## config.mk

```make
export PLATFORM = asap7
export DESIGN_NAME = rom_read_arbiter_flat
export DESIGN_NICKNAME = d
export VERILOG_FILES = /design/src/rtl/rom_read_arbiter_if.sv /design/src/rtl/rom_read_arbiter.sv /design/src/flat_wrapper.sv
export SDC_FILE = /design/constraint.sdc
export NUM_CORES = 1
export LEC_CHECK = 0
export BUFFER_PORTS_ARGS = -buffer_cell BUFx4_ASAP7_75t_R
export CORE_ASPECT_RATIO = 0.8
export CORE_MARGIN = 0.5
export CORE_UTILIZATION = 50
export CORNER = WC
export DETAILED_ROUTE_END_ITERATION = 6
export PLACE_DENSITY = 0.79
export SYNTH_ARGS = -nofsm -noshare
export SYNTH_HDL_FRONTEND = slang
export SYNTH_SLANG_ARGS = --single-unit
```

## constraint.sdc

```tcl
# times in ps, capacitances in fF
create_clock -name clk -period 420 [get_ports clk]
set_clock_uncertainty 5 [all_clocks]
set_input_delay 42 -clock clk [delete_from_list [all_inputs] [get_ports clk]]
set_output_delay 42 -clock clk [all_outputs]
set_load 5 [all_outputs]
```

## src/rtl/rom_read_arbiter_if.sv

```systemverilog
// Bus bundle between requesters, response consumer, ROM and the read arbiter.
// The arbiter uses the slave view; the surrounding system uses the master view.
interface rom_read_arbiter_if #(
    parameter int unsigned NUM_REQ    = 4,
    parameter int unsigned ADDR_WIDTH = 2,
    parameter int unsigned DATA_WIDTH = 32,
    parameter int unsigned ID_WIDTH   = $clog2(NUM_REQ)
);
    // Request channel, one valid/ready pair per requester.
    logic [NUM_REQ-1:0]            req_valid;
    logic [NUM_REQ*ADDR_WIDTH-1:0] req_addr;
    logic [NUM_REQ-1:0]            req_ready;

    // Shared synchronous ROM read port.
    logic                  rom_rd_en;
    logic [ADDR_WIDTH-1:0] rom_addr;
    logic [DATA_WIDTH-1:0] rom_data;

    // Tagged response channel.
    logic                  resp_valid;
    logic [ID_WIDTH-1:0]   resp_id;
    logic [DATA_WIDTH-1:0] resp_data;
    logic                  resp_ready;

    modport slave (
        input  req_valid,
        input  req_addr,
        output req_ready,
        output rom_rd_en,
        output rom_addr,
        input  rom_data,
        output resp_valid,
        output resp_id,
        output resp_data,
        input  resp_ready
    );

    modport master (
        output req_valid,
        output req_addr,
        input  req_ready,
        input  rom_rd_en,
        input  rom_addr,
        output rom_data,
        input  resp_valid,
        input  resp_id,
        input  resp_data,
        output resp_ready
    );
endinterface

```

## src/rtl/rom_read_arbiter.sv

```systemverilog
// Round-robin arbiter sharing one single-cycle-latency ROM read port among NUM_REQ
// requesters. Returned words are tagged with the requester index and queued in a
// 2-entry shift FIFO whose head register drives the response channel directly.
module rom_read_arbiter #(
    parameter int unsigned NUM_REQ    = 4,
    parameter int unsigned ADDR_WIDTH = 2,
    parameter int unsigned DATA_WIDTH = 32,
    parameter int unsigned ID_WIDTH   = $clog2(NUM_REQ)
) (
    input logic               clk,
    input logic               rst_b,
    rom_read_arbiter_if.slave bus
);

    typedef struct packed {
        logic [ID_WIDTH-1:0]   id;
        logic [DATA_WIDTH-1:0] data;
    } entry_t;

    // Arbitration state.
    logic [ID_WIDTH-1:0] ptr_q, ptr_d;
    logic [ID_WIDTH-1:0] hi_idx, lo_idx, grant_idx;
    logic                hi_found, lo_found, grant_any;

    // In-flight ROM read (issued last cycle, data on rom_data this cycle).
    logic                inflight_q;
    logic [ID_WIDTH-1:0] inflight_id_q;

    // Response FIFO: head_q is the output register, tail_q the second slot.
    entry_t     head_q, head_d;
    entry_t     tail_q, tail_d;
    entry_t     push_entry;
    logic [1:0] fifo_count_q, fifo_count_d;
    logic       push, pop;

    // Credit accounting: FIFO occupancy plus the read still in the ROM pipeline.
    logic [2:0] outstanding;
    logic       credit_ok;

    assign push        = inflight_q;
    assign pop         = bus.resp_valid & bus.resp_ready;
    assign outstanding = 3'(fifo_count_q) + 3'(inflight_q);
    // A same-cycle pop frees a slot, so it counts toward the credit.
    assign credit_ok   = outstanding < (3'd2 + 3'(pop));

    // Round-robin pick: first valid at or above ptr, else first valid below ptr.
    always_comb begin
        hi_found = 1'b0;
        lo_found = 1'b0;
        hi_idx   = '0;
        lo_idx   = '0;
        for (int unsigned i = 0; i < NUM_REQ; i++) begin
            if (bus.req_valid[i]) begin
                if (i >= 32'(ptr_q)) begin
                    if (!hi_found) begin
                        hi_found = 1'b1;
                        hi_idx   = ID_WIDTH'(i);
                    end
                end else if (!lo_found) begin
                    lo_found = 1'b1;
                    lo_idx   = ID_WIDTH'(i);
                end
            end
        end
        grant_idx = hi_found ? hi_idx : lo_idx;
        // Gating with rst_b keeps every request-side output low while reset is held.
        grant_any = (hi_found | lo_found) & credit_ok & rst_b;
    end

    // Grant, ROM port drive and next pointer value.
    always_comb begin
        bus.req_ready = '0;
        bus.rom_rd_en = 1'b0;
        bus.rom_addr  = '0;
        ptr_d         = ptr_q;
        if (grant_any) begin
            bus.req_ready = NUM_REQ'(1) << grant_idx;
            bus.rom_rd_en = 1'b1;
            bus.rom_addr  = bus.req_addr[32'(grant_idx) * ADDR_WIDTH +: ADDR_WIDTH];
            if (32'(grant_idx) == NUM_REQ - 1) begin
                ptr_d = '0;
            end else begin
                ptr_d = grant_idx + ID_WIDTH'(1);
            end
        end
    end

    // Priority pointer and in-flight tracking; reset discards any read in the ROM.
    always_ff @(posedge clk or negedge rst_b) begin
        if (!rst_b) begin
            ptr_q         <= '0;
            inflight_q    <= 1'b0;
            inflight_id_q <= '0;
        end else begin
            ptr_q      <= ptr_d;
            inflight_q <= grant_any;
            if (grant_any) begin
                inflight_id_q <= grant_idx;
            end
        end
    end

    // FIFO next state: shift on pop, write the first free slot on push.
    always_comb begin
        head_d       = head_q;
        tail_d       = tail_q;
        fifo_count_d = fifo_count_q;
        push_entry   = '{id: inflight_id_q, data: bus.rom_data};
        case ({push, pop})
            2'b10: begin
                if (fifo_count_q == 2'd0) begin
                    head_d = push_entry;
                end else begin
                    tail_d = push_entry;
                end
                fifo_count_d = fifo_count_q + 2'd1;
            end
            2'b01: begin
                // With one entry left the head simply goes invalid and keeps its value.
                if (fifo_count_q == 2'd2) begin
                    head_d = tail_q;
                end
                fifo_count_d = fifo_count_q - 2'd1;
            end
            2'b11: begin
                if (fifo_count_q == 2'd2) begin
                    head_d = tail_q;
                    tail_d = push_entry;
                end else begin
                    head_d = push_entry;
                end
            end
            default: begin
            end
        endcase
    end

    // FIFO storage and occupancy.
    always_ff @(posedge clk or negedge rst_b) begin
        if (!rst_b) begin
            head_q       <= '0;
            tail_q       <= '0;
            fifo_count_q <= '0;
        end else begin
            head_q       <= head_d;
            tail_q       <= tail_d;
            fifo_count_q <= fifo_count_d;
        end
    end

    // Response channel comes straight from registers.
    always_comb begin
        bus.resp_valid = (fifo_count_q != 2'd0);
        bus.resp_id    = head_q.id;
        bus.resp_data  = head_q.data;
    end

    // The credit rule keeps the FIFO from ever being pushed while full without a pop.
    a_no_overflow : assert property (@(posedge clk) disable iff (!rst_b)
        !(push && !pop && fifo_count_q == 2'd2));

    a_grant_onehot : assert property (@(posedge clk) disable iff (!rst_b)
        $onehot0(bus.req_ready));

    a_count_range : assert property (@(posedge clk) disable iff (!rst_b)
        fifo_count_q <= 2'd2);

endmodule

```

## src/flat_wrapper.sv

```systemverilog
// flat-port wrapper written by rule: the top's interface ports become plain ports
module rom_read_arbiter_flat 
#(
    parameter int unsigned NUM_REQ    = 4,
    parameter int unsigned ADDR_WIDTH = 2,
    parameter int unsigned DATA_WIDTH = 32,
    parameter int unsigned ID_WIDTH   = $clog2(NUM_REQ)
)
  (clk, rst_b, bus_req_valid, bus_req_addr, bus_req_ready, bus_rom_rd_en, bus_rom_addr, bus_rom_data, bus_resp_valid, bus_resp_id, bus_resp_data, bus_resp_ready);
  rom_read_arbiter_if #(.NUM_REQ(NUM_REQ), .ADDR_WIDTH(ADDR_WIDTH), .DATA_WIDTH(DATA_WIDTH), .ID_WIDTH(ID_WIDTH)) bus_i ();
  input logic clk;
  input logic rst_b;
  input wire logic [$bits(bus_i.req_valid)-1:0] bus_req_valid;
  input wire logic [$bits(bus_i.req_addr)-1:0] bus_req_addr;
  output wire logic [$bits(bus_i.req_ready)-1:0] bus_req_ready;
  output wire logic [$bits(bus_i.rom_rd_en)-1:0] bus_rom_rd_en;
  output wire logic [$bits(bus_i.rom_addr)-1:0] bus_rom_addr;
  input wire logic [$bits(bus_i.rom_data)-1:0] bus_rom_data;
  output wire logic [$bits(bus_i.resp_valid)-1:0] bus_resp_valid;
  output wire logic [$bits(bus_i.resp_id)-1:0] bus_resp_id;
  output wire logic [$bits(bus_i.resp_data)-1:0] bus_resp_data;
  input wire logic [$bits(bus_i.resp_ready)-1:0] bus_resp_ready;
  assign bus_i.req_valid = bus_req_valid;
  assign bus_i.req_addr = bus_req_addr;
  assign bus_req_ready = bus_i.req_ready;
  assign bus_rom_rd_en = bus_i.rom_rd_en;
  assign bus_rom_addr = bus_i.rom_addr;
  assign bus_i.rom_data = bus_rom_data;
  assign bus_resp_valid = bus_i.resp_valid;
  assign bus_resp_id = bus_i.resp_id;
  assign bus_resp_data = bus_i.resp_data;
  assign bus_i.resp_ready = bus_resp_ready;
  rom_read_arbiter #(.NUM_REQ(NUM_REQ), .ADDR_WIDTH(ADDR_WIDTH), .DATA_WIDTH(DATA_WIDTH), .ID_WIDTH(ID_WIDTH)) u_core (.clk(clk), .rst_b(rst_b), .bus(bus_i));
endmodule
```

* Word level (Yosys, flattened, before mapping)
Index checks and enable logic that the tools add are counted.
W data, S select, Z words.
** Cells by class
- Order comparisons :: 4
- Eq/ne operators :: 9
- Muxes and demuxes :: 40
- Shift operators :: 2
- Reduce and logical (&&, ||, !) cells :: 7
- Bitwise operators :: 4
- $add $sub $neg :: 5
** Operator list (count)
- $mux W34 :: 5
- $pmux W34 S3 :: 1
- $pmux W34 S2 :: 1
- $mux W2 :: 15
- $mux W1 :: 16
- $eq A2 B2 Y1 const B :: 4
- $shiftx A8 B4 Y2 :: 1
- $ne A2 B1 Y1 const B :: 3
- $reduce_and A3 Y1 :: 2
- $reduce_bool A2 Y1 :: 3
- $add A2 B1 Y2 const B :: 2
- $ge A1 B2 Y1 const A :: 2
- $mux W4 :: 1
- $pmux W2 S2 :: 1
- $shl A1 B2 Y4 const A :: 1
- $add A2 B1 Y3 :: 1
- $add A2 B1 Y3 const A :: 1
- $and A1 B1 Y1 :: 3
- $lt A3 B3 Y1 :: 1
- $reduce_bool A3 Y1 :: 1
- $eq A2 B1 Y1 const B :: 1
- $ge A2 B2 Y1 const A :: 1
- $logic_not A2 Y1 :: 1
- $ne A2 B2 Y1 const B :: 1
- 2 further kinds :: 2
** Word-level totals
- Input port bits :: 47
- Word-level logic and storage cells :: 79
- Bits in registers :: 75
- Output and inout bits :: 42

* Longest topological paths before layout
Gate-level depths: netlist of the first run.
- Depth after elaboration :: 14
- Gate-level depth with buffers :: 7
- Depth with buffers taken out :: 6

* Least setup slack after synthesis of the first run
OpenSTA, ideal clock, no wires.
- Kind :: reg-to-output
- From :: reg u_core.ptr_q[1]
- To :: out bus_rom_addr[0]
- Setup slack :: -42.4 ps
- Path buffers :: 1
- Arrival time :: 415.4 ps
- Stages on the path, launching flop included :: 8
- Data required time :: 373.0 ps
- Cell sequence :: DFFASRHQNx1 -> INVx1 -> AO21x2 -> AOI221x1 -> AND2x2 -> OR3x1 -> OA211x2 -> BUFx6f
** On the way
- Cells in the longest elaborated chain, start to end :: 14
- Elaborated cells on any way between the ends :: 36
- Classes of those cells :: order compare: 3; shift: 1; mux: 29; bitwise: 3
** Ends and longest elaborated chain
- from (decl) :: line rom_read_arbiter.sv:21 : logic [ID_WIDTH-1:0] ptr_q, ptr_d;
- from (signal assigned) :: line rom_read_arbiter.sv:95 : ptr_q <= ptr_d;
- $ge A1 B2 Y1 :: line rom_read_arbiter.sv:54 : if (i >= 32'(ptr_q)) begin
- $mux W1 :: line rom_read_arbiter.sv:54
- $mux W1 :: line rom_read_arbiter.sv:53 : if (bus.req_valid[i]) begin
- $mux W1 :: line rom_read_arbiter.sv:55 : if (!hi_found) begin
- $mux W2 :: line rom_read_arbiter.sv:54
- $mux W2 :: line rom_read_arbiter.sv:53
- $mux W2 :: line rom_read_arbiter.sv:55
- $mux W2 :: line rom_read_arbiter.sv:54
- $mux W2 :: line rom_read_arbiter.sv:53
- $mux W2 :: line rom_read_arbiter.sv:55
- $mux W2 :: line rom_read_arbiter.sv:53
- $mux W2 :: line rom_read_arbiter.sv:65 : grant_idx = hi_found ? hi_idx : lo_idx;
- $shiftx A8 B4 Y2 :: line rom_read_arbiter.sv:79 : bus.rom_addr = bus.req_addr[32'(grant_idx) * ADDR_WIDTH +: ADDR_WIDTH];
- $mux W2 * :: line rom_read_arbiter.sv:76 : if (grant_any) begin
- to (decl) :: line flat_wrapper.sv:17 : output wire logic [$bits(bus_i.rom_addr)-1:0] bus_rom_addr;
Every way passes the cells marked *; elsewhere a longest branch is shown, timed or not.

* Worst setup path after layout of the first run
Same ends and word-level chain as after synthesis.

==> flow_results.xml, run 1 <==
<?xml version="1.0" encoding="UTF-8"?>
<metrics>
  <group name="sta">
    <metric name="max_clock_freq" unit="MHz">1760</metric>
    <metric name="post-route-period-util" unit="%">135</metric>
    <metric name="timing.final.ws_setup" unit="ps">-148</metric>
    <metric name="finalMaxSlewViolations" unit="">0</metric>
    <metric name="worst-slew-pin-transition" unit="ps">220</metric>
    <metric name="setup_viol" unit="">18</metric>
    <metric name="slew_headroom" unit="%">31.2</metric>
    <metric name="rsz_0062_raised_after_global_routing" unit="">true</metric>
    <metric name="min_tclk_post_route" unit="ps">568</metric>
    <metric name="fin_tns_setup" unit="ps">-828</metric>
    <metric name="timing_hold_violations_final" unit="">10</metric>
    <metric name="worst_hold_slack" unit="ps">-12.5</metric>
  </group>
  <group name="synth">
    <metric name="synth.yosys.warnings" unit="">1</metric>
    <metric name="synth_comb_area_leader" unit="">compound AO/OA/AOI/OAI gates</metric>
    <metric name="yosys.area_share.simple" unit="%">20.5</metric>
    <metric name="post_synth_main_area_contributors" unit="">DFFASRHQNx1_ASAP7_75t_R (51%), AO21x1_ASAP7_75t_R (17%), NOR2x1_ASAP7_75t_R (15%), INVx1_ASAP7_75t_R (3.4%), BUFx2_ASAP7_75t_R (2.3%)</metric>
    <metric name="synthXorXnorAreaFrac" unit="%">0.572</metric>
    <metric name="synth-seq-cells" unit="">75</metric>
    <metric name="synth_cell_types" unit="">25</metric>
    <metric name="syn_inst_count" unit="">405</metric>
    <metric name="syn-cell-area" unit="um^2">56.1</metric>
    <metric name="synth_seq_area_share" unit="%">50.7</metric>
    <metric name="synthAdderAreaFrac" unit="%">0</metric>
    <metric name="synthDominantAreaCellType" unit="">DFFASRHQNx1_ASAP7_75t_R</metric>
    <metric name="synth-compound-area-share" unit="%">21.1</metric>
    <metric name="yosys.area.top_type_share" unit="%">50.7</metric>
    <metric name="postSynthAreaPerCell" unit="um^2">0.138</metric>
  </group>
  <group name="run_status">
    <metric name="status" unit="">finished, violations left</metric>
    <metric name="failed_checks" unit="">negative hold slack, negative setup slack</metric>
  </group>
  <group name="floorplanning">
    <metric name="height_of_the_chip" unit="um">10.5</metric>
    <metric name="design.core.area" unit="um^2">108</metric>
    <metric name="design.portCount" unit="">89</metric>
    <metric name="die-width" unit="um">12.8</metric>
    <metric name="start_util" unit="%">51.9</metric>
    <metric name="fp-row-count" unit="">34</metric>
    <metric name="die_area" unit="um^2">134</metric>
  </group>
  <group name="global_route">
    <metric name="grt_pass1_wl" unit="mm">1.78</metric>
    <metric name="pin_count_of_the_biggest_net_entering_global_routing" unit="">76</metric>
    <metric name="congestion_overflow_gr" unit="">0</metric>
    <metric name="number_of_global_route_vias_before_repair" unit="">4090</metric>
    <metric name="gr-usage-all-layers" unit="%">10.0</metric>
  </group>
  <group name="job">
    <metric name="maxCapViolCount" unit="">0</metric>
  </group>
  <group name="power">
    <metric name="power.share.sequential" unit="%">33.1</metric>
    <metric name="power_frac_clock" unit="%">11.0</metric>
    <metric name="combinationalPowerShare" unit="%">55.9</metric>
    <metric name="power.density" unit="nW/um^2">13600</metric>
    <metric name="sw_frac_of_total" unit="%">38.9</metric>
    <metric name="power.ir.vdd_worst" unit="mV">3.64</metric>
    <metric name="power.switching" unit="W">0.000414</metric>
    <metric name="leakage" unit="nW">818</metric>
    <metric name="cell_internal_pwr" unit="W">0.000650</metric>
  </group>
  <group name="cells_and_area">
    <metric name="layout_common_cells" unit="">AO21x1_ASAP7_75t_R (106), NOR2x1_ASAP7_75t_R (90), BUFx4_ASAP7_75t_R (90)</metric>
    <metric name="final_stage_net_count" unit="">673</metric>
    <metric name="final_common_cell" unit="">AO21x1_ASAP7_75t_R</metric>
    <metric name="synthToLayoutAreaGrowth" unit="%">40.0</metric>
    <metric name="postLayoutCellArea" unit="um^2">78.5</metric>
    <metric name="n_antenna_cell" unit="">0</metric>
    <metric name="layout-drive-gt1-share" unit="%">35.3</metric>
  </group>
  <group name="worst_hold_path">
    <metric name="hold_path_class" unit="">in2async</metric>
  </group>
  <group name="critical_path">
    <metric name="worst-endpoint-required" unit="ps">373</metric>
    <metric name="worstSetupPathType" unit="">reg2out</metric>
    <metric name="timing.critical_path.fanout_max" unit="">5</metric>
    <metric name="worst_setup_path_end_kind" unit="">output pin</metric>
    <metric name="critPathArrivalTime" unit="ps">521</metric>
    <metric name="crit_path_start_kind" unit="">register</metric>
  </group>
  <group name="routing">
    <metric name="routed_via_density" unit="">6.13</metric>
    <metric name="avgRoutedWirePerCell" unit="um">1.58</metric>
    <metric name="via_count" unit="">4282</metric>
    <metric name="postRouteAntennaNets" unit="">0</metric>
    <metric name="detail_route.drc_violations" unit="">0</metric>
    <metric name="drt_iter0_markers" unit="">78</metric>
    <metric name="detailedRoute.firstPassIterationCount" unit="">2</metric>
    <metric name="finalWirelength" unit="mm">1.10</metric>
  </group>
  <group name="clocking">
    <metric name="h-tree-depth" unit="">3</metric>
    <metric name="cts_root_buffer" unit="">BUFx4_ASAP7_75t_R</metric>
    <metric name="cts_sinks" unit="">75</metric>
    <metric name="tritoncts" unit="">built</metric>
    <metric name="clk_pin_slew" unit="ps">33</metric>
    <metric name="cts.path.max_buffers" unit="">2</metric>
    <metric name="worstSkewPairLatency" unit="ps">91</metric>
    <metric name="number_of_cts_inserted_buffers" unit="">9</metric>
  </group>
  <group name="placement">
    <metric name="detailed_place.area" unit="um^2">70.7</metric>
    <metric name="detailed_place_hpwl" unit="um">718</metric>
    <metric name="numPortBuffers" unit="">88</metric>
    <metric name="dp_slack" unit="ps">-55.5</metric>
    <metric name="place.gp.congestion" unit="">0.524</metric>
  </group>
</metrics>
final cells by class:
class | count | area [um^2]
sequential | 75 | 28.4
tap | 68 | 1.98
clock buffer | 16 | 1.90
fill | 518 | 29.5
inverter | 44 | 1.94
multi-input combinational | 260 | 24.3
tie | 75 | 3.28
timing repair buffer | 161 | 16.7
per-layer routing:
layer / routed length (um) / GRT usage, %
M2: 390 / 22.2
M3: 570 / 20.7
M4: 102 / 3.28
M5: 41 / 3.02
M6: 0 / 0
M7: 0 / 0
synth_stat cells (all sizes together):
library cell  instances
AND2                 12
AND3                  6
AO21                107
AO22                  1
AO221                 1
AOI21                 2
AOI221                1
BUF                  25
DFFASRHQN            75
INV                  44
NAND2                 9
NOR2                 98
OA21                  9
OA211                 5
OAI21                 2
OR2                   1
OR3                   2
OR4                   2
TIEHI                 1
XNOR2                 2
sequential cells by signal, summed over array words and instances, names as in the netlist:
name,flops
u_core.inflight_id_q,2
u_core.inflight_q,1
u_core.tail_q,34
u_core.ptr_q,2
u_core.bus.resp_data,32
u_core.bus.resp_id,2
u_core.fifo_count_q,2
what timing repair did:
item                                    in CTS  in global routing
setup buffers                                7                 10
hold buffers                                32                  0
endpoints found under the hold margin       32                  0
cloned                                       0                  3
pin swaps                                    3                  3
endpoints found under the setup margin       8                 58
gates resized for setup                     16                 42
path summary, 6_finish.rpt:
path | startpoint | endpoint | slack [ps] | cells past startpoint
worst min-delay path | rst_b | u_core.bus.resp_data[21] | -13 | 2
max in group asynchronous | rst_b | u_core.bus.resp_data[3] | 343 | 2
min in group clk | bus_rom_data[23] | u_core.tail_q[23] | 12 | 3
worst min register to register | u_core.tail_q[33] | u_core.tail_q[33] | 78 | 1
worst max-delay path | u_core.ptr_q[1] | bus_rom_addr[0] | -148 | 7
worst max register to register | u_core.ptr_q[1] | u_core.ptr_q[1] | -52 | 9
critical path, cell delays in order (launching register included):
cell	delay [ps]
DFFASRHQNx1_ASAP7_75t_R	110
AND2x2_ASAP7_75t_R	43
AO21x2_ASAP7_75t_R	40
AO221x1_ASAP7_75t_R	64
AND2x2_ASAP7_75t_R	42
OR3x1_ASAP7_75t_R	42
OA211x2_ASAP7_75t_R	56
BUFx6f_ASAP7_75t_R	32
power by group through the flow:
stage          logic (W)  registers [W]  clock network, W
2_1_floorplan   0.000408       0.000347                 0
3_3_place_gp    0.000518       0.000354                 0
3_5_place_dp    0.000524       0.000357                 0
4_1_cts         0.000551       0.000350          0.000118
5_1_grt         0.000621       0.000358          0.000123
6_report        0.000595       0.000353          0.000117
stage by stage:
step / total power, W / hold WS (ps) / std cells / util, %
after floorplan: 0.000756 / 8.75 / 479 / -
after global placement: 0.000873 / 77.2 / 634 / 65.4
after detailed placement: 0.000881 / 78.5 / 634 / 65.4
after CTS: 0.00102 / 3.91 / 689 / 70.3
after global routing: 0.00110 / -1.52 / 699 / 72.7
final: 0.00107 / -12.5 / 699 / 72.7
cell families after synthesis:
logic type,after synthesis
simple gates,130
xor+xnor,2
compound gates,128
other cells,1
flops,75
buf+inv,69
Note: power is estimated with default switching activity, not from simulation.
==> run 2, diff against run 1 <==
- CORE_UTILIZATION: 50 -> 35
- PLACE_DENSITY: 0.79 -> 0.59
==> run 2 against run 1 <==
  * Worst setup slack better by 3.8 ps
  * Global-route usage down 2.4 points
  * Power down 3.4%
  * Largest cell class unchanged
  * Cell area down 0.67%
  * Via count up 1.1%
  * Largest power group unchanged
  * Sequential share of layout area up 0.24 points
  * Worst hold slack better by 21 ps
  * First-iteration DRC count up 44%
  * Utilization down 23 points
  * Sequential power down 1%
  * Clock power down 17%
  * Cell count up 2.6%
  * The run ends with negative setup slack unresolved
==> flow_results.xml, run 2 (synthesized netlist as in run 1, its figures left out) <==
<?xml version="1.0" encoding="UTF-8"?>
<metrics>
  <group name="global_route">
    <metric name="grt_pass1_wl" unit="mm">1.82</metric>
    <metric name="gr-usage-all-layers" unit="%">7.60</metric>
    <metric name="number_of_global_route_vias_before_repair" unit="">3877</metric>
    <metric name="pin_count_of_the_biggest_net_entering_global_routing" unit="">43</metric>
    <metric name="congestion_overflow_gr" unit="">0</metric>
  </group>
  <group name="floorplanning">
    <metric name="start_util" unit="%">35.9</metric>
    <metric name="die-width" unit="um">15.2</metric>
    <metric name="design.core.area" unit="um^2">156</metric>
    <metric name="design.portCount" unit="">89</metric>
    <metric name="fp-row-count" unit="">41</metric>
    <metric name="height_of_the_chip" unit="um">12.3</metric>
    <metric name="die_area" unit="um^2">187</metric>
  </group>
  <group name="routing">
    <metric name="postRouteAntennaNets" unit="">0</metric>
    <metric name="routed_via_density" unit="">6.04</metric>
    <metric name="via_count" unit="">4331</metric>
    <metric name="drt_iter0_markers" unit="">112</metric>
    <metric name="detailedRoute.firstPassIterationCount" unit="">3</metric>
    <metric name="detail_route.drc_violations" unit="">0</metric>
    <metric name="avgRoutedWirePerCell" unit="um">1.61</metric>
    <metric name="finalWirelength" unit="mm">1.16</metric>
  </group>
  <group name="critical_path">
    <metric name="r2r_slack" unit="ps">-63</metric>
    <metric name="reg2reg_depth" unit="">10</metric>
    <metric name="worst-endpoint-required" unit="ps">373</metric>
    <metric name="crit_path_start_kind" unit="">register</metric>
    <metric name="critPathArrivalTime" unit="ps">517</metric>
    <metric name="worst_setup_path_end_kind" unit="">output pin</metric>
    <metric name="timing.critical_path.fanout_max" unit="">5</metric>
    <metric name="worstSetupPathType" unit="">reg2out</metric>
    <metric name="timing.rr.start" unit="">u_core.ptr_q[1]</metric>
    <metric name="rr_endpoint" unit="">u_core.ptr_q[1]</metric>
  </group>
  <group name="run_status">
    <metric name="failed_checks" unit="">negative setup slack</metric>
    <metric name="status" unit="">finished, violations left</metric>
  </group>
  <group name="clocking">
    <metric name="h-tree-depth" unit="">3</metric>
    <metric name="clk_pin_slew" unit="ps">38</metric>
    <metric name="cts.path.max_buffers" unit="">2</metric>
    <metric name="tritoncts" unit="">built</metric>
    <metric name="worstSkewPairLatency" unit="ps">94</metric>
    <metric name="cts_root_buffer" unit="">BUFx4_ASAP7_75t_R</metric>
    <metric name="cts_sinks" unit="">75</metric>
    <metric name="number_of_cts_inserted_buffers" unit="">9</metric>
  </group>
  <group name="power">
    <metric name="power.density" unit="nW/um^2">13200</metric>
    <metric name="power.ir.vdd_worst" unit="mV">4.16</metric>
    <metric name="tot_pwr" unit="W">0.00103</metric>
    <metric name="leakage" unit="nW">790</metric>
  </group>
  <group name="placement">
    <metric name="detailed_place_hpwl" unit="um">760</metric>
    <metric name="numPortBuffers" unit="">88</metric>
    <metric name="place.gp.congestion" unit="">0.535</metric>
    <metric name="placed_cells_incl_taps" unit="">650</metric>
  </group>
  <group name="sta">
    <metric name="max_clock_freq" unit="MHz">1770</metric>
    <metric name="worst-slew-pin-transition" unit="ps">229</metric>
    <metric name="setup_viol" unit="">9</metric>
    <metric name="min_tclk_post_route" unit="ps">564</metric>
    <metric name="timing_hold_violations_final" unit="">0</metric>
    <metric name="post-route-period-util" unit="%">134</metric>
    <metric name="fin_tns_setup" unit="ps">-863</metric>
    <metric name="finalMaxSlewViolations" unit="">0</metric>
    <metric name="timing.final.ws_setup" unit="ps">-144</metric>
    <metric name="rsz_0062_raised_after_global_routing" unit="">true</metric>
    <metric name="slew_headroom" unit="%">28.5</metric>
  </group>
  <group name="cells_and_area">
    <metric name="max_reg_flops" unit="">34</metric>
    <metric name="n_antenna_cell" unit="">0</metric>
    <metric name="final_stage_net_count" unit="">677</metric>
    <metric name="registers.top_by_ff_count" unit="">u_core.tail_q</metric>
    <metric name="final_common_cell" unit="">AO21x1_ASAP7_75t_R</metric>
    <metric name="layout-drive-gt1-share" unit="%">34.8</metric>
    <metric name="synthToLayoutAreaGrowth" unit="%">39.1</metric>
    <metric name="count_of_placed_standard_cells_in_the_final_layout_fillers_left_out" unit="">717</metric>
    <metric name="layout_common_cells" unit="">AO21x1_ASAP7_75t_R (105), NOR2x1_ASAP7_75t_R (97), BUFx4_ASAP7_75t_R (92)</metric>
    <metric name="utilization" unit="%">50.0</metric>
  </group>
  <group name="worst_hold_path">
    <metric name="worstHoldEndpoint" unit="">u_core.tail_q[31]</metric>
    <metric name="worst_hold_startpoint" unit="">bus_rom_data[31]</metric>
    <metric name="hold_path_class" unit="">in2reg</metric>
    <metric name="min_path_cells" unit="">3</metric>
  </group>
  <group name="job">
    <metric name="maxCapViolCount" unit="">0</metric>
  </group>
</metrics>
## run 2: cell count changes in the layout (fill, tap and decap cells not counted), sizes merged
cell and change:
AND3 +1, BUF -1, INV +4
## run 2: timing repair
| action | in CTS | in global routing |
|---|---|---|
| endpoints found under the setup margin | 8 | 66 |
| hold endpoints to repair | 32 | 1 |
| setup buffers | 8 | 7 |
| gates cloned | 1 | 3 |
| pin swaps | 5 | 8 |
| hold buffers | 32 | 1 |
| gates resized for setup | 19 | 29 |
## run 2: area by class of cell
| class | count | area (um^2) |
|---|---|---|
| clock buffers | 12 | 1.14 |
| fillers | 860 | 78.0 |
| inverters | 44 | 1.92 |
| tie cells | 75 | 3.28 |
| well taps | 82 | 2.39 |
| flip-flops and latches | 75 | 28.4 |
| clock inverters | 4 | 0.321 |
| multi-input cells | 261 | 24.2 |
| repair buffers | 164 | 16.4 |
## run 2: worst max-delay path by stage
| stage | start | end | cells past startpoint |
|---|---|---|---|
| global route | u_core.ptr_q[1] | bus_rom_addr[1] | 7 |
| CTS | u_core.ptr_q[1] | bus_rom_addr[1] | 7 |
| global placement | u_core.ptr_q[1] | bus_rom_addr[0] | 7 |
| floorplan | u_core.ptr_q[1] | bus_rom_addr[0] | 7 |
| detailed placement | u_core.ptr_q[1] | bus_rom_addr[0] | 7 |
| finish | u_core.ptr_q[1] | bus_rom_addr[1] | 7 |
## run 2: critical path: stages (launching register included)
cell and delay, ps:
DFFASRHQNx1_ASAP7_75t_R 107, AND2x2_ASAP7_75t_R 44, AO21x2_ASAP7_75t_R 40, AO221x1_ASAP7_75t_R 64, AND2x2_ASAP7_75t_R 40, OR3x1_ASAP7_75t_R 42
OA211x2_ASAP7_75t_R 56, BUFx6f_ASAP7_75t_R 32
## run 2: metal layers
metal	up-vias	routed length [um]	part of all wire, %	track usage (%)
M1	1675	-	-	-
M2	2353	477	41	18.2
M3	247	532	46	14.2
M4	56	111	9.6	3.29
M5	0	36	3.1	1.88
M6	0	0	0	0
M7	-	0	0	0
## run 2: stage by stage
stage / hold slack [ps] / area [um^2] / setup slack (ps)
6_report: 8.19 / 78.0 / -144
5_1_grt: 0.443 / 78.0 / -163
4_1_cts: 4.08 / 76.1 / -148
3_5_place_dp: 78.2 / 71.0 / -54.8
3_3_place_gp: 77.2 / 71.0 / -45.6
2_1_floorplan: 8.75 / 59.4 / -42.4
## run 2: power by group
group | switching, W | leakage, nW | total [W] | internal (W)
combinational | 0.000290 | 591 | 0.000583 | 0.000292
clock | 0.0000580 | 22.6 | 0.0000970 | 0.0000390
sequential | 0.0000647 | 176 | 0.000349 | 0.000285
==> run 3, diff against run 2 <==
- HOLD_SLACK_MARGIN: unset -> 15.0
- PLACE_DENSITY: 0.59 -> unset
- PLACE_DENSITY_LB_ADDON: unset -> 0.25
==> run 3 against run 2 <==
  * The flow still finishes with violations (negative setup slack)
  * Utilization grew 1.8 points
  * Critical path type unchanged
  * Maximum frequency about the same
  * Critical path depth stayed put
  * Cell count rose by 4.2%
  * Worst setup slack worse by 0.36 ps
  * Largest cell class unchanged
  * Count of clock-buffer cells in the layout up 2
  * Non-clock buffer count is 31 higher
  * Clock power increased by 27%
==> flow_results.xml, run 3 (synthesized netlist as in run 1, its figures left out) <==
<?xml version="1.0" encoding="UTF-8"?>
<metrics>
  <group name="sta">
    <metric name="timing_hold_violations_final" unit="">0</metric>
    <metric name="max_clock_freq" unit="MHz">1770</metric>
    <metric name="timing.final.ws_setup" unit="ps">-144</metric>
    <metric name="slew_headroom" unit="%">41.1</metric>
    <metric name="setup_viol" unit="">10</metric>
    <metric name="post-route-period-util" unit="%">134</metric>
    <metric name="worst-slew-pin-transition" unit="ps">189</metric>
    <metric name="finalMaxSlewViolations" unit="">0</metric>
    <metric name="min_tclk_post_route" unit="ps">564</metric>
    <metric name="worst_hold_slack" unit="ps">23.8</metric>
    <metric name="rsz_0062_raised_after_global_routing" unit="">true</metric>
  </group>
  <group name="placement">
    <metric name="numPortBuffers" unit="">88</metric>
    <metric name="place.gp.congestion" unit="">0.541</metric>
    <metric name="detailed_place_hpwl" unit="um">720</metric>
  </group>
  <group name="clocking">
    <metric name="cts_sinks" unit="">75</metric>
    <metric name="cts.path.max_buffers" unit="">2</metric>
    <metric name="clk_pin_slew" unit="ps">36</metric>
    <metric name="worstSkewPairLatency" unit="ps">93</metric>
    <metric name="tritoncts" unit="">built</metric>
    <metric name="cts_root_buffer" unit="">BUFx4_ASAP7_75t_R</metric>
    <metric name="h-tree-depth" unit="">3</metric>
    <metric name="number_of_cts_inserted_buffers" unit="">9</metric>
  </group>
  <group name="critical_path">
    <metric name="critPathArrivalTime" unit="ps">517</metric>
    <metric name="worst-endpoint-required" unit="ps">373</metric>
    <metric name="cp_dominant_cell_by_count" unit="">AND2x2_ASAP7_75t_R</metric>
    <metric name="timing.critical_path.fanout_max" unit="">5</metric>
    <metric name="timing.critical_path.slowest_stage_cell" unit="">DFFASRHQNx1_ASAP7_75t_R</metric>
    <metric name="cp-startpoint" unit="">u_core.ptr_q[1]</metric>
    <metric name="crit_path_cell_trace" unit="">AND2x2 -&gt; AO21x2 -&gt; AO221x1 -&gt; AND2x2 -&gt; OR3x1 -&gt; OA211x2 -&gt; BUFx6f</metric>
    <metric name="timing.rr.start" unit="">u_core.ptr_q[1]</metric>
    <metric name="cell_family_with_most_cp_delay" unit="">compound AO/OA/AOI/OAI gates</metric>
    <metric name="max_stage_delay" unit="ps">111</metric>
    <metric name="worstSetupPathType" unit="">reg2out</metric>
    <metric name="r2r_slack" unit="ps">-57</metric>
    <metric name="worstPathBufferInverterCount" unit="">1</metric>
    <metric name="worst_setup_path_end_kind" unit="">output pin</metric>
    <metric name="crit_path_start_kind" unit="">register</metric>
  </group>
  <group name="routing">
    <metric name="finalWirelength" unit="mm">1.14</metric>
    <metric name="postRouteAntennaNets" unit="">0</metric>
    <metric name="detail_route.drc_violations" unit="">0</metric>
    <metric name="detailedRoute.firstPassIterationCount" unit="">4</metric>
    <metric name="routed_via_density" unit="">5.86</metric>
    <metric name="avgRoutedWirePerCell" unit="um">1.52</metric>
    <metric name="via_count" unit="">4378</metric>
    <metric name="drt_iter0_markers" unit="">113</metric>
  </group>
  <group name="cells_and_area">
    <metric name="registers.top_by_ff_count" unit="">u_core.tail_q</metric>
    <metric name="total_area_of_sequential_cells" unit="um^2">28.4</metric>
    <metric name="utilization" unit="%">51.8</metric>
    <metric name="final_stage_net_count" unit="">707</metric>
    <metric name="layout_common_cells" unit="">AO21x1_ASAP7_75t_R (106), NOR2x1_ASAP7_75t_R (98), BUFx4_ASAP7_75t_R (93)</metric>
    <metric name="count_of_filler_cells_inserted_in_the_layout" unit="">807</metric>
    <metric name="final_common_cell" unit="">AO21x1_ASAP7_75t_R</metric>
    <metric name="synthToLayoutAreaGrowth" unit="%">44.0</metric>
    <metric name="multi_input_area" unit="um^2">23.9</metric>
    <metric name="max_reg_flops" unit="">34</metric>
    <metric name="layout-drive-gt1-share" unit="%">37.6</metric>
    <metric name="n_antenna_cell" unit="">0</metric>
  </group>
  <group name="power">
    <metric name="tot_pwr" unit="W">0.00106</metric>
    <metric name="power.ir.vdd_worst" unit="mV">4.12</metric>
    <metric name="leakage" unit="nW">834</metric>
    <metric name="power.density" unit="nW/um^2">13100</metric>
  </group>
  <group name="floorplanning">
    <metric name="start_util" unit="%">35.9</metric>
    <metric name="design.portCount" unit="">89</metric>
    <metric name="die-width" unit="um">15.2</metric>
    <metric name="die_area" unit="um^2">187</metric>
    <metric name="fp-row-count" unit="">41</metric>
    <metric name="height_of_the_chip" unit="um">12.3</metric>
    <metric name="design.core.area" unit="um^2">156</metric>
  </group>
  <group name="worst_hold_path">
    <metric name="hold_path_class" unit="">in2async</metric>
  </group>
  <group name="run_status">
    <metric name="status" unit="">finished, violations left</metric>
    <metric name="failed_checks" unit="">negative setup slack</metric>
  </group>
  <group name="global_route">
    <metric name="number_of_global_route_vias_before_repair" unit="">4221</metric>
    <metric name="congestion_overflow_gr" unit="">0</metric>
    <metric name="gr-usage-all-layers" unit="%">7.66</metric>
    <metric name="grt_pass1_wl" unit="mm">1.85</metric>
    <metric name="pin_count_of_the_biggest_net_entering_global_routing" unit="">66</metric>
  </group>
  <group name="job">
    <metric name="maxCapViolCount" unit="">0</metric>
  </group>
</metrics>
## run 3: report_power, final
part	switching [W]	internal [W]
Clock	0.0000567	0.0000661
Sequential	0.0000638	0.000285
Combinational	0.000288	0.000295
Total	0.000409	0.000646
## run 3: cell type report
cell class / instances / share of cell area (%)
clock inverters: 2 / 0.199
tie cells: 75 / 4.06
repair buffers: 195 / 23.3
inverters: 44 / 2.40
multi-input cells: 260 / 29.6
flip-flops and latches: 75 / 35.2
well taps: 82 / 2.96
clock buffers: 14 / 2.29
## run 3: tightest hold or removal path: cells and delay by family
family | cells | cell delay [ps]
buf+inv | 4 | 126
## run 3: path summary, 6_finish.rpt
| check | endpoint | depth (start not counted) |
|---|---|---|
| min in group clk | u_core.fifo_count_q[0] | 3 |
| hold / removal | u_core.tail_q[20] | 4 |
| max in group asynchronous | u_core.tail_q[7] | 4 |
| setup reg to reg | u_core.ptr_q[1] | 10 |
| setup / recovery | bus_rom_addr[1] | 7 |
| hold reg to reg | u_core.tail_q[32] | 1 |
## run 3: metrics by stage
step | instances | instance area (um^2) | TNS (ps) | setup WS [ps]
after floorplan | 479 | 59.4 | -84.7 | -42.4
after global placement | 645 | 70.7 | -122 | -47.9
after detailed placement | 645 | 70.7 | -155 | -54.8
after CTS | 738 | 79.2 | -882 | -147
after global routing | 747 | 80.8 | -960 | -163
final | 747 | 80.8 | -759 | -144
## run 3: timing repair
action | 4_1_cts | 5_1_grt
endpoints found under the setup margin | 8 | 61
gates cloned | 0 | 4
pin swaps | 5 | 6
hold buffers | 67 | 0
setup buffers | 10 | 8
gates resized for setup | 27 | 28
endpoints found under the hold margin | 74 | 0
## run 3: per-layer routing
layer  track usage [%]  vias up  wire length (um)
M1                   -     1733                 -
M2                17.8     2372               468
M3                14.7      225               535
M4                3.42       48                99
M5                1.95        0                34
M6                   0        0                 0
M7                   0        -                 0
